--- config.mk ---
export PLATFORM = ihp-sg13g2
export DESIGN_NAME = multiplier_pipe_stream
export DESIGN_NICKNAME = d
export VERILOG_FILES = /design/src/rtl/multiplier_pipe_stream.sv
export SDC_FILE = /design/constraint.sdc
export NUM_CORES = 1
export LEC_CHECK = 0
export BUFFER_PORTS_ARGS = -buffer_cell sg13g2_buf_1
export CORE_MARGIN = 20
export CORE_UTILIZATION = 58
export DETAILED_ROUTE_END_ITERATION = 10
export PLACE_DENSITY = 0.76
export SETUP_SLACK_MARGIN = 0.02
export SLEW_MARGIN = 20
export SYNTH_ARGS = -nofsm -noshare
export SYNTH_HDL_FRONTEND = slang
export SYNTH_SLANG_ARGS = --single-unit
--- constraint.sdc ---
create_clock -name CLK -period 4 [get_ports CLK]
set_clock_uncertainty 0.15 [all_clocks]
set_input_delay 0.6 -clock CLK [delete_from_list [all_inputs] [get_ports CLK]]
set_output_delay 0.6 -clock CLK [all_outputs]
set_load 0.05 [all_outputs]
--- src/rtl/multiplier_pipe_stream.sv ---
// multiplier_pipe_stream: fully pipelined signed/unsigned array multiplier with a valid/ready stream handshake.
// Each of the S stages adds rows_per_stage partial-product rows; the whole pipe freezes while the output is blocked.
module multiplier_pipe_stream #(
   parameter int bw             = 16,
   parameter int rows_per_stage = 4
) (
   input  logic            CLK,
   input  logic            RESETn,
   input  logic [bw:1]     A,
   input  logic [bw:1]     B,
   input  logic            in_signed,
   input  logic            in_valid,
   output logic            in_ready,
   output logic [2*bw:1]   out,
   output logic            out_signed,
   output logic            out_valid,
   input  logic            out_ready
);
   localparam int S = bw / rows_per_stage;
   localparam int W = 2 * bw;

   if (bw % rows_per_stage != 0) begin : g_bad_rows
      $error("rows_per_stage must divide bw");
   end

   logic          r_vld [1:S];
   logic          r_sgn [1:S];
   logic [bw-1:0] r_a   [1:S];
   logic [bw-1:0] r_b   [1:S];
   logic [W-1:0]  r_sum [1:S];

   logic          w_vld  [0:S-1];
   logic          w_sgn  [0:S-1];
   logic [bw-1:0] w_a    [0:S-1];
   logic [bw-1:0] w_b    [0:S-1];
   logic [W-1:0]  w_sum  [0:S-1];
   logic [W-1:0]  w_nsum [0:S-1];
   logic          w_en;

   // In signed mode the top multiplier bit carries weight -2^(bw-1), so its row is subtracted.
   function automatic logic [W-1:0] add_rows(input logic [W-1:0] sum, input logic [bw-1:0] a,
                                             input logic [bw-1:0] b, input logic sg, input int first);
      logic [W-1:0] a_ext;
      logic [W-1:0] row;
      int           j;
      a_ext = sg ? {{bw{a[bw-1]}}, a} : {{bw{1'b0}}, a};
      for (int r = 0; r < rows_per_stage; r++) begin
         j   = first + r;
         row = b[j] ? a_ext << j : '0;
         sum = (sg && j == bw - 1) ? sum - row : sum + row;
      end
      return sum;
   endfunction

   // Bubbles enter with zeroed operands so out only ever shows 0 or a real product.
   always_comb begin
      w_en     = !(r_vld[S] && !out_ready);
      w_vld[0] = in_valid;
      w_sgn[0] = in_valid & in_signed;
      w_a[0]   = in_valid ? A : '0;
      w_b[0]   = in_valid ? B : '0;
      w_sum[0] = '0;
      for (int k = 1; k < S; k++) begin
         w_vld[k] = r_vld[k];
         w_sgn[k] = r_sgn[k];
         w_a[k]   = r_a[k];
         w_b[k]   = r_b[k];
         w_sum[k] = r_sum[k];
      end
      for (int k = 0; k < S; k++)
         w_nsum[k] = add_rows(w_sum[k], w_a[k], w_b[k], w_sgn[k], k * rows_per_stage);
   end

   always_ff @(posedge CLK or negedge RESETn)
      if (!RESETn)
         for (int k = 1; k <= S; k++) begin
            r_vld[k] <= 1'b0;
            r_sgn[k] <= 1'b0;
            r_a[k]   <= '0;
            r_b[k]   <= '0;
            r_sum[k] <= '0;
         end
      else if (w_en)
         for (int k = 1; k <= S; k++) begin
            r_vld[k] <= w_vld[k-1];
            r_sgn[k] <= w_sgn[k-1];
            r_a[k]   <= w_a[k-1];
            r_b[k]   <= w_b[k-1];
            r_sum[k] <= w_nsum[k-1];
         end

   assign in_ready   = w_en;
   assign out        = r_sum[S];
   assign out_signed = r_sgn[S];
   assign out_valid  = r_vld[S];
endmodule

* Yosys cells after proc, flatten, opt, wreduce, memory -nomap -nowiden
Index checks and enable logic that the tools add are counted.
** Storage, ports and cells
- Flip-flop bits (word level) :: 232
- Bits in latches :: 0
- Bits in writable memories :: 0
- ROM bits :: 0
- Input bits :: 37
- Output and inout port bits :: 35
- Memories :: 0
** Operators by class
- Add/sub/neg operators :: 16
- $mul :: 0
- Divide/modulo/power cells :: 0
- $lt $le $gt $ge :: 0
- Equality and inequality tests :: 0
- Shifts and indexed selects :: 0
- Multiplexer cells :: 23
- Bitwise operators :: 1
- Reductions and logical operators :: 3
** Operators with widths (number)
- two-way mux 32 bit :: 18
- adder 32 bit :: 15
- two-way mux 16 bit :: 2
- subtractor 32 bit :: 1
- two-way mux 28 bit :: 1
- two-way mux 24 bit :: 1
- two-way mux 20 bit :: 1
- zero test 1 bit :: 2
- bitwise AND 1 bit :: 1
- logical AND 1 bit :: 1

* Depth between registers and ports, before layout
Gate-level depths: netlist (run 1).
- Depth in word-level cells :: 7
- Gate-level depth with buffers :: 29

* Worst setup path before layout (run 1)
No wires, ideal clock.
- Path type :: input to register
- Start :: input port B[2] in the netlist's numbering
- End :: register r_sum[114] in the netlist's numbering
- Setup time :: 123 ps
- Arrival time :: 3384 ps
- Required time :: 3727 ps
- Path slack :: 343 ps
- Stages :: 27
- Buffers on the path :: 6
- Path through :: buf_2 -> buf_2 -> a22oi_1 -> o21ai_1 -> xnor2_1 -> xnor2_1 -> nand2_1 -> nor2_1 -> nand3b_1 -> a21o_1 -> buf_2 -> a22oi_1 -> buf_1 -> nor4_1 -> a221oi_1 -> buf_1 -> nand3_1 -> nand2_1 -> buf_2 -> a221oi_1 -> o21ai_1 -> or3_1 -> a21o_1 -> a21oi_1 -> a21oi_1 -> xnor2_1 -> a21oi_1
** Between the ends
- Cells in the longest elaborated chain, start to end :: 5
** RTL lines
- from (decl) :: line 10 : input logic [bw:1] B,
- two-way mux 16 bit :: line 61 : w_b[0] = in_valid ? B : '0;
- two-way mux 32 bit :: line 49 : row = b[j] ? a_ext << j : '0;
- adder 32 bit (3 in series) :: line 50 : sum = (sg && j == bw - 1) ? sum - row : sum + row;
- to (signal, indexed assignment) :: line 89 : r_sum[k] <= w_nsum[k-1];
- to (decl) :: line 30 : logic [W-1:0] r_sum [1:S];
Every way passes these cells.
A chain may end at the register's enable or synchronous reset.

* Worst setup path after layout (run 1)
- Start :: register r_a[17] in the netlist's numbering
- End :: register r_sum, in the netlist out[32]
** Between the ends
- Cells in the longest elaborated chain, start to end :: 7
- Elaborated cells on any way between the ends :: 11
- Classes of those cells :: add/sub: 5; mux: 6
** RTL lines
- from (decl) :: line 28 : logic [bw-1:0] r_a [1:S];
- from (signal, indexed assignment) :: line 87 : r_a[k] <= w_a[k-1];
- two-way mux 20 bit (*) :: line 46 : a_ext = sg ? {{bw{a[bw-1]}}, a} : {{bw{1'b0}}, a};
- two-way mux 32 bit :: line 49
- adder 32 bit (3 in series) :: line 50
- adder 32 bit or subtractor 32 bit (tied branches) :: line 50
- two-way mux 32 bit (*) :: line 50
Every way passes the cells marked *; elsewhere a longest branch is shown, timed or not.

==> results.cfg, run 1 <==
[outcome]
status = finished with violations
violations = max-fanout violations

[clock_tree]
htreeDepth = 5
cts.sinks = 197
cts_tree = built
clkLatencyLatePin_ps = 380
cts_root_buffer = buf_8
cts_buffers = 49
path_clk_slew_ps = 30
ctsLongestPathBuffers = 3
postCtsHoldBufs = 0

[power]
p_leak_nw = 1850
power_mw = 13.5
irDropWorstVdd_mv = 13.5
power_density_nw_per_um2 = 328

[critical_path]
r2r_end = out[32]$_DFFE_PN0N_
cp_max_fo = 8
r2r_cells = 24
rr_startpoint = r_a[17]$_DFFE_PN0N_
r2r_slack_ps = 220
crit_path_max_incr_delay_ps = 220
cp-start-kind = flop
cp_cell_sequence = buf_8 -> nand2_1 -> xnor2_1 -> xnor2_1 -> xnor2_1 -> buf_2 -> nand3_1 -> and4_1 -> mux2_1 -> and4_1 -> mux2_1 -> o21ai_1 -> a21oi_2 -> o21ai_1 -> a221oi_1 -> o21ai_1 -> a221oi_1 -> buf_2 -> nor3_2 -> or4_1 -> a21oi_1 -> a221oi_1 -> xnor2_1 -> a21oi_1
critPathTopFamily = compound AO/OA/AOI/OAI gates
arrival_ps = 3880
critPathBufInv = 3
crit_slowest_cell = dfrbpq_2
critPathRequiredTime_ps = 4100
crit_type = flop to flop
cpMostUsedCell = xnor2_1
end_kind = flop

[grt]
antenna_found_initial = 1
overflow = 0
grt_pass1_wl_mm = 116
grt_usage = 0.101
grt_pass1_vias = 19400
grt_max_degree = 17

[job]
drv_cap = 0

[routing]
ant_nets = 0
drtIter0Drc = 1356
drt_wl_total_mm = 72.6
vias = 21100
wl_per_cell_um = 21.8
vias_per_cell = 6.36
dr.pass1.iters = 5
drc_errors = 0

[sta]
rsz0062_at_grt = yes
worstMarginPinSlew_ps = 428
fin_hold_ws_ps = 128
hold_viol = 0
fanout_violations = 1
relSlewSlack = 0.829
setup_viol = 0
period_share = 0.945
fmax_mhz = 265
period_minus_slack_ps = 3780
drv_slew = 0

[die]
n_tap_cell = 0
coreArea_um2 = 67200
initial_utilization = 0.592
dieArea_um2 = 91200
die_h_um = 302
io_pins = 72
fp.dieW_um = 302
fp-row-count = 68

[min_path]
min_from = out[25]$_DFFE_PN0N_
hp-class = flop to flop
hold_end = out[25]$_DFFE_PN0N_
holdPathStages = 2

[synthesis]
avgSynthCellArea_um2 = 12.1
syn-cell-area_um2 = 39800
synth_fp_nets = 3328
yosysSeqAreaShare = 0.242
ys_ff_latch = 197
yosysWarnings = 1
yosysUniqueCellTypes = 35
ys.flop_type = dfrbpq_1
synthCells = 3291

[finish]
area_delta_synth_final_pct = 3.07
fin_nets = 3359
utilization = 0.610
antenna_cells = 0
drive_gt1_frac = 0.0406

[place]
numPortBuffers = 71
dpl.hpwl_mm = 57.9
gp_congestion = 0.484
cells in the mapped netlist, drive strengths merged (21+ instances only):
library cell  number  area [um2]
inv              109         593
a21o              50         635
xnor2            382        5540
dfrbpq           197        9650
nor2b             33         299
xor2             127        1840
nand3            141        1280
o21ai            358        3250
nand4             28         305
a21oi            225        2060
nand2            522        3810
buf              405        3390
nand2b            49         445
nor4              21         294
mux2              61        1110
or2               51         463
and2              80         726
nor3              53         503
a221oi            39         566
nor2             268        1950
a22oi             51         553
logic make-up after synthesis:
group                  synth area share
buffers and inverters             0.100
AO/OA/AOI/OAI                     0.177
flip-flops                        0.242
multiplexers                     0.0278
XOR/XNOR                          0.186
AND/OR/NAND/NOR                   0.267
worst register-to-register path, stage by stage (launching register included):
cell and delay [ps]:
dfrbpq_2 220, buf_8 100, nand2_1 80, xnor2_1 120
xnor2_1 180, xnor2_1 140, buf_2 130, nand3_1 150
and4_1 140, mux2_1 140, and4_1 210, mux2_1 180
o21ai_1 150, a21oi_2 110, o21ai_1 170, a221oi_1 150
o21ai_1 210, a221oi_1 120, buf_2 120, nor3_2 120
or4_1 130, a21oi_1 70, a221oi_1 180, xnor2_1 120
a21oi_1 70
per-stage QoR:
step	instances	worst slack, ps	cell area (um2)	setup TNS, ps
floorplan	3291	343	39800	0
global placement	3194	92.0	38700	0
detailed placement	3194	-59.2	38700	-455
CTS	3257	20.8	40300	0
global route	3325	-70.8	41000	-155
finish	3325	220	41000	0
how the worst max path moves through the flow:
stage,slack [ps],end,from,depth (start not counted)
2_1_floorplan,340,r_sum[114]$_DFFE_PN0N_,B[2],27
3_3_place_gp,90,r_sum[114]$_DFFE_PN0N_,B[2],23
3_5_place_dp,-60,r_sum[94]$_DFFE_PN0N_,r_b[52]$_DFFE_PN0N_,25
4_1_cts,20,r_sum[94]$_DFFE_PN0N_,r_b[52]$_DFFE_PN0N_,25
5_1_grt,-70,r_sum[63]$_DFFE_PN0N_,r_a[34]$_DFFE_PN0N_,23
6_report,220,out[32]$_DFFE_PN0N_,r_a[17]$_DFFE_PN0N_,24
registers in the layout, indices dropped and copies added, names as in the netlist:
name,flops
r_b,24
r_vld,3
r_sgn,3
out,32
out_valid,1
r_a,48
r_sum,85
out_signed,1
power breakdown:
| group | internal (mW) | switching, mW |
|---|---|---|
| combinational | 3.06 | 4.23 |
| sequential | 3.83 | 0.534 |
| clock | 1.19 | 0.610 |
| total | 8.08 | 5.38 |
layer usage:
layer,part of all wire,track usage,wire (um),up-vias
Metal5,0.00055,0,40,-
Metal4,0.066,0.00184,4760,6
Metal3,0.39,0.142,28100,817
Metal2,0.55,0.274,39700,9358
Metal1,-,-,-,11000
cells in the final DEF, fill, tap and decap left out, drive strengths merged, types with 50 or more instances in the layout:
| master | instances |
|---|---|
| a22oi | 51 |
| and2 | 80 |
| buf | 434 |
| xnor2 | 382 |
| inv | 114 |
| a21oi | 225 |
| nand2 | 522 |
| dfrbpq | 197 |
| mux2 | 61 |
| or2 | 51 |
| xor2 | 127 |
| a21o | 50 |
| nand3 | 141 |
| nor2 | 268 |
| nor3 | 53 |
| o21ai | 358 |
cell type report:
| class | count | area (um2) |
|---|---|---|
| inverter | 109 | 593 |
| fill | 3648 | 26200 |
| multi-input combinational | 2580 | 26300 |
| timing repair buffer | 385 | 2980 |
| clock inverter | 5 | 27.2 |
| sequential | 197 | 9660 |
| clock buffer | 49 | 1500 |
timing repair:
action	in CTS	in global routing
gates cloned	0	0
setup buffers	9	68
pin swaps	8	73
gates resized for setup	2	43
setup endpoints to repair	10	17
No activity file was read; power rests on OpenSTA's default activity.
==> run 2: changes to the inputs <==
==> constraint.sdc (replaced) <==
create_clock -name CLK -period 3.5 [get_ports CLK]
set_clock_uncertainty 0.15 [all_clocks]
set_input_delay 0.525 -clock CLK [delete_from_list [all_inputs] [get_ports CLK]]
set_output_delay 0.525 -clock CLK [all_outputs]
set_load 0.05 [all_outputs]
==> run 2 against run 1 <==
- the run ends with max-fanout violations, negative setup slack unresolved
- combinational power is 30% higher
- die area stayed put
- critical path depth is 4 higher
- cell area is 7.9% higher
- non-clock buffer count is 369 higher
- power is 23% higher
- setup slack worse by 640 ps
- first-iteration DRC count is 8.4% lower
- sequential cell count stayed put
- global-route usage is 0.58 points higher
==> results.cfg, run 2 (synthesis gave the netlist of run 1 again) <==
[grt]
grt_pass1_wl_mm = 123
grtUsagemetal3 = 0.143
use_metal2 = 0.291
overflow = 0
metal4_usage = 0.0105
grt_pass1_vias = 20800
grt_usage = 0.107
grt_max_degree = 17
gr-max-usage-layer = Metal2
antenna_found_initial = 1

[power]
power_density_nw_per_um2 = 373
p_leak_nw = 1690
power_mw = 16.5
irDropWorstVdd_mv = 10.6

[clock_tree]
clkLatencyLatePin_ps = 390
ctsLongestPathBuffers = 3
path_clk_slew_ps = 30
cts_tree = built
cts_root_buffer = buf_8
cts.sinks = 197
cts_buffers = 49
htreeDepth = 5

[critical_path]
end_kind = flop
setup.worst_path.start = r_b[29]$_DFFE_PN0N_
critPathRequiredTime_ps = 3610
crit_slowest_cell = dfrbpq_2
critPathBufInv = 7
critPathTopFamily = compound AO/OA/AOI/OAI gates
cp_max_fo = 6
cpMostUsedCell = buf_2
arrival_ps = 4030
rr_startpoint = r_b[29]$_DFFE_PN0N_
crit_type = flop to flop
cp-start-kind = flop
crit_path_max_incr_delay_ps = 230

[finish]
fillers = 3481
area_delta_synth_final_pct = 11.2
drive_gt1_frac = 0.0688
regArea_um2 = 9680
mostFrequentLayoutCells = 661 x buf_1, 495 x nand2_1, 382 x xnor2_1, 358 x o21ai_1, 255 x nor2_1
fin_nets = 3728
final_cells = 3694
antenna_cells = 0
largest_reg_flops = 85
utilization = 0.658
stdcell_area_um2 = 44300
multi_input_area_um2 = 26600
regMostFlops = r_sum
layout_commonest_cell = buf_1

[routing]
vias = 22800
drc_errors = 0
wl_metal2_mm = 42.0
wl_per_cell_um = 20.9
drtIter0Drc = 1242
wl_metal3_mm = 28.2
drt_wl_total_mm = 77.2
dr.pass1.iters = 5
routed-wl-metal4_mm = 6.92
vias_per_cell = 6.18
ant_nets = 0

[place]
numPortBuffers = 71
gp_congestion = 0.491
dpl.hpwl_mm = 60.4
place_area_um2 = 41000
place_inst = 3494
preCtsSetupSlack_ps = -225

[sta]
setup_ws_ps = -424
drv_slew = 0
fanout_violations = 1
fmax_mhz = 255
relSlewSlack = 0.845
rsz0062_at_grt = yes
period_minus_slack_ps = 3920
period_share = 1.12
fin_hold_ws_ps = 128
hold_viol = 0
setup_tns_ps = -2450
worstMarginPinSlew_ps = 388
setup_viol = 16

[die]
fp.dieW_um = 302
die_h_um = 302
dieArea_um2 = 91200
fp-row-count = 68
coreArea_um2 = 67200
initial_utilization = 0.592
io_pins = 72
n_tap_cell = 0

[outcome]
status = finished with violations
violations = max-fanout violations, negative setup slack

[min_path]
min_from = out[25]$_DFFE_PN0N_
hp-class = flop to flop

[job]
drv_cap = 0
## run 2: changes by cell type in the layout (fill, tap and decap cells not counted), moves of 6 or more
cell and change:
nor2_1 -9, nand2_1 -20, dfrbpq_2 +10, a21oi_1 -20, a21oi_2 +20, nand2_2 +20
buf_1 +321, nor3_2 +6, buf_8 +9, buf_2 +37, nor2_2 +9, dfrbpq_1 -10
nor3_1 -6
## run 2: cell type report
| type | instances | area share |
|---|---|---|
| Timing Repair Buffer | 754 | 0.133 |
| Multi-Input combinational cell | 2580 | 0.600 |
| Sequential cell | 197 | 0.219 |
| Clock inverter | 5 | 0.000615 |
| Inverter | 109 | 0.0134 |
| Clock buffer | 49 | 0.0340 |
## run 2: worst paths after layout
| kind | end | slack [ps] | depth (start not counted) |
|---|---|---|---|
| max | out[32]$_DFFE_PN0N_ | -420 | 28 |
| min | out[25]$_DFFE_PN0N_ | 130 | 2 |
| max reg2reg | out[32]$_DFFE_PN0N_ | -420 | 28 |
| min reg2reg | out[25]$_DFFE_PN0N_ | 130 | 2 |
| max in group asynchronous | r_sum[114]$_DFFE_PN0N_ | 2060 | 4 |
| min in group asynchronous | r_sum[33]$_DFFE_PN0N_ | 610 | 2 |
## run 2: per-layer routing
metal / vias up / part of all wire
Metal2: 10000 / 0.54
Metal5: - / 0.0013
Metal3: 1048 / 0.37
Metal4: 12 / 0.090
Metal1: 11700 / -
## run 2: repair_timing
item,in CTS,in global routing
setup buffers,89,84
endpoints found under the setup margin,17,33
resized for setup,26,123
hold buffers,0,0
pin swaps,50,171
## run 2: where the power goes
part	total, mW	internal (mW)	switching [mW]
sequential	4.99	4.39	0.599
combinational	9.45	4.16	5.29
clock	2.06	1.36	0.695
## run 2: tightest hold or removal path, cell delays in order (launching register included)
cell	delay [ps]
dfrbpq_1	170
nand2_1	30
o21ai_1	40
==> run 3: changes to the inputs <==
--- a/config.mk
+++ b/config.mk
@@ -10,6 +10,7 @@
 export CORE_UTILIZATION = 58
 export DETAILED_ROUTE_END_ITERATION = 10
 export PLACE_DENSITY = 0.76
+export RECOVER_POWER = 25
 export SETUP_SLACK_MARGIN = 0.02
 export SLEW_MARGIN = 20
 export SYNTH_ARGS = -nofsm -noshare
==> run 3 against run 2 <==
- the run still ends with max-fanout violations, negative setup slack unresolved
- first-iteration DRC count increased by 1.5%
- combinational power barely moved
- non-clock buffer count did not move
- sequential share of layout area about the same
- setup slack better by 4.5 ps
- core utilization about the same
- highest routed layer unchanged
==> results.cfg, run 3 (synthesis gave the netlist of run 1 again) <==
[outcome]
status = finished with violations
violations = max-fanout violations, negative setup slack

[clock_tree]
path_clk_slew_ps = 30
cts_root_buffer = buf_8
postCtsHoldBufs = 0
cts_tree = built
cts_buffers = 49
cts.sinks = 197
ctsLongestPathBuffers = 3
htreeDepth = 5
clkLatencyLatePin_ps = 390

[die]
dieArea_um2 = 91200
die_h_um = 302
fp-row-count = 68
fp.dieW_um = 302
io_pins = 72
coreArea_um2 = 67200
initial_utilization = 0.592
n_tap_cell = 0

[critical_path]
rr_startpoint = r_b[29]$_DFFE_PN0N_
cp_max_fo = 6
setup.worst_path.start = r_b[29]$_DFFE_PN0N_
crit_path_max_incr_delay_ps = 230
cpMostUsedCell = buf_2
crit_type = flop to flop
critPathTopFamily = compound AO/OA/AOI/OAI gates
crit_slowest_cell = dfrbpq_2
end_kind = flop
critPathRequiredTime_ps = 3610
arrival_ps = 4030
cp-start-kind = flop
critPathBufInv = 7

[sta]
setup_ws_ps = -420
drv_slew = 0
worstMarginPinSlew_ps = 386
hold_viol = 0
fmax_mhz = 255
period_share = 1.12
setup_viol = 16
period_minus_slack_ps = 3920
rsz0062_at_grt = yes
relSlewSlack = 0.846
fanout_violations = 1

[power]
power_density_nw_per_um2 = 373
p_leak_nw = 1690
irDropWorstVdd_mv = 10.6
power_mw = 16.5

[min_path]
min_from = out[25]$_DFFE_PN0N_
hp-class = flop to flop

[finish]
stdcell_area_um2 = 44300
drive_gt1_frac = 0.0679
layout_commonest_cell = buf_1
largest_reg_flops = 85
mostFrequentLayoutCells = 664 x buf_1, 495 x nand2_1, 382 x xnor2_1, 358 x o21ai_1, 255 x nor2_1
fillers = 3484
regMostFlops = r_sum
area_delta_synth_final_pct = 11.2
antenna_cells = 0
fin_nets = 3728

[place]
numPortBuffers = 71
gp_congestion = 0.491
place_area_um2 = 41000
dpl.hpwl_mm = 60.4

[routing]
wl_metal2_mm = 42.2
drc_errors = 0
vias = 22800
wl_per_cell_um = 20.9
drt_wl_total_mm = 77.3
routed-wl-metal4_mm = 6.79
drtIter0Drc = 1261
ant_nets = 0
vias_per_cell = 6.17
dr.pass1.iters = 5
wl_metal3_mm = 28.2

[grt]
grt_max_degree = 17
overflow = 0
grt_usage = 0.107
grt_pass1_wl_mm = 123
grt_pass1_vias = 20800
antenna_found_initial = 1

[job]
drv_cap = 0
## run 3: cell type report
class / count / area, um2 / share of cell area
multi-input cells: 2580 / 26600 / 0.601
flip-flops and latches: 197 / 9680 / 0.219
repair buffers: 754 / 5880 / 0.133
clock buffers: 49 / 1500 / 0.0340
inverters: 109 / 595 / 0.0134
clock inverters: 5 / 27.2 / 0.000615
## run 3: metrics by stage
stage                     worst slack [ps]  setup TNS (ps)  cells  utilization  hold slack, ps
after floorplan                       20.7               0   3291            -             110
after global placement               -40.1            -100   3494        0.610             119
after detailed placement              -225           -1900   3494        0.610             124
after CTS                             -101            -361   3637        0.644             111
after global routing                  -612           -6910   3694        0.658             109
final                                 -420           -2320   3694        0.658             128
## run 3: what timing repair did
| action | 4_1_cts | 5_1_grt |
|---|---|---|
| setup buffers | 89 | 84 |
| pin swaps | 50 | 171 |
| resized for setup | 26 | 123 |
| setup endpoints to repair | 17 | 33 |
## run 3: worst paths after layout
check,cells past startpoint,to,slack (ps)
worst max-delay path,28,out[32]$_DFFE_PN0N_,-420
worst min-delay path,2,out[25]$_DFFE_PN0N_,130
worst max register to register,28,out[32]$_DFFE_PN0N_,-420
worst min register to register,2,out[25]$_DFFE_PN0N_,130
max in group asynchronous,4,out[10]$_DFFE_PN0N_,1990
min in group asynchronous,2,r_vld[2]$_DFFE_PN0N_,620
## run 3: report_power, final
group	switching [mW]	total, mW	internal [mW]
Combinational	5.29	9.45	4.16
Clock	0.695	2.06	1.36
Sequential	0.601	4.99	4.39
## run 3: routing by layer
layer	track usage	vias up	share of wire
Metal2	0.291	10000	0.55
Metal4	0.0105	18	0.088
Metal1	-	11700	-
Metal3	0.143	1000	0.37
Metal5	0	-	0.00098
## run 3: worst reg2reg max path, delay by kind of cell, from the launching register on
family / cells / stage delay [ps]
flops: 1 / 230
mux: 2 / 350
buf+inv: 7 / 740
simple gates: 5 / 620
compound gates: 10 / 1180
xor+xnor: 4 / 510
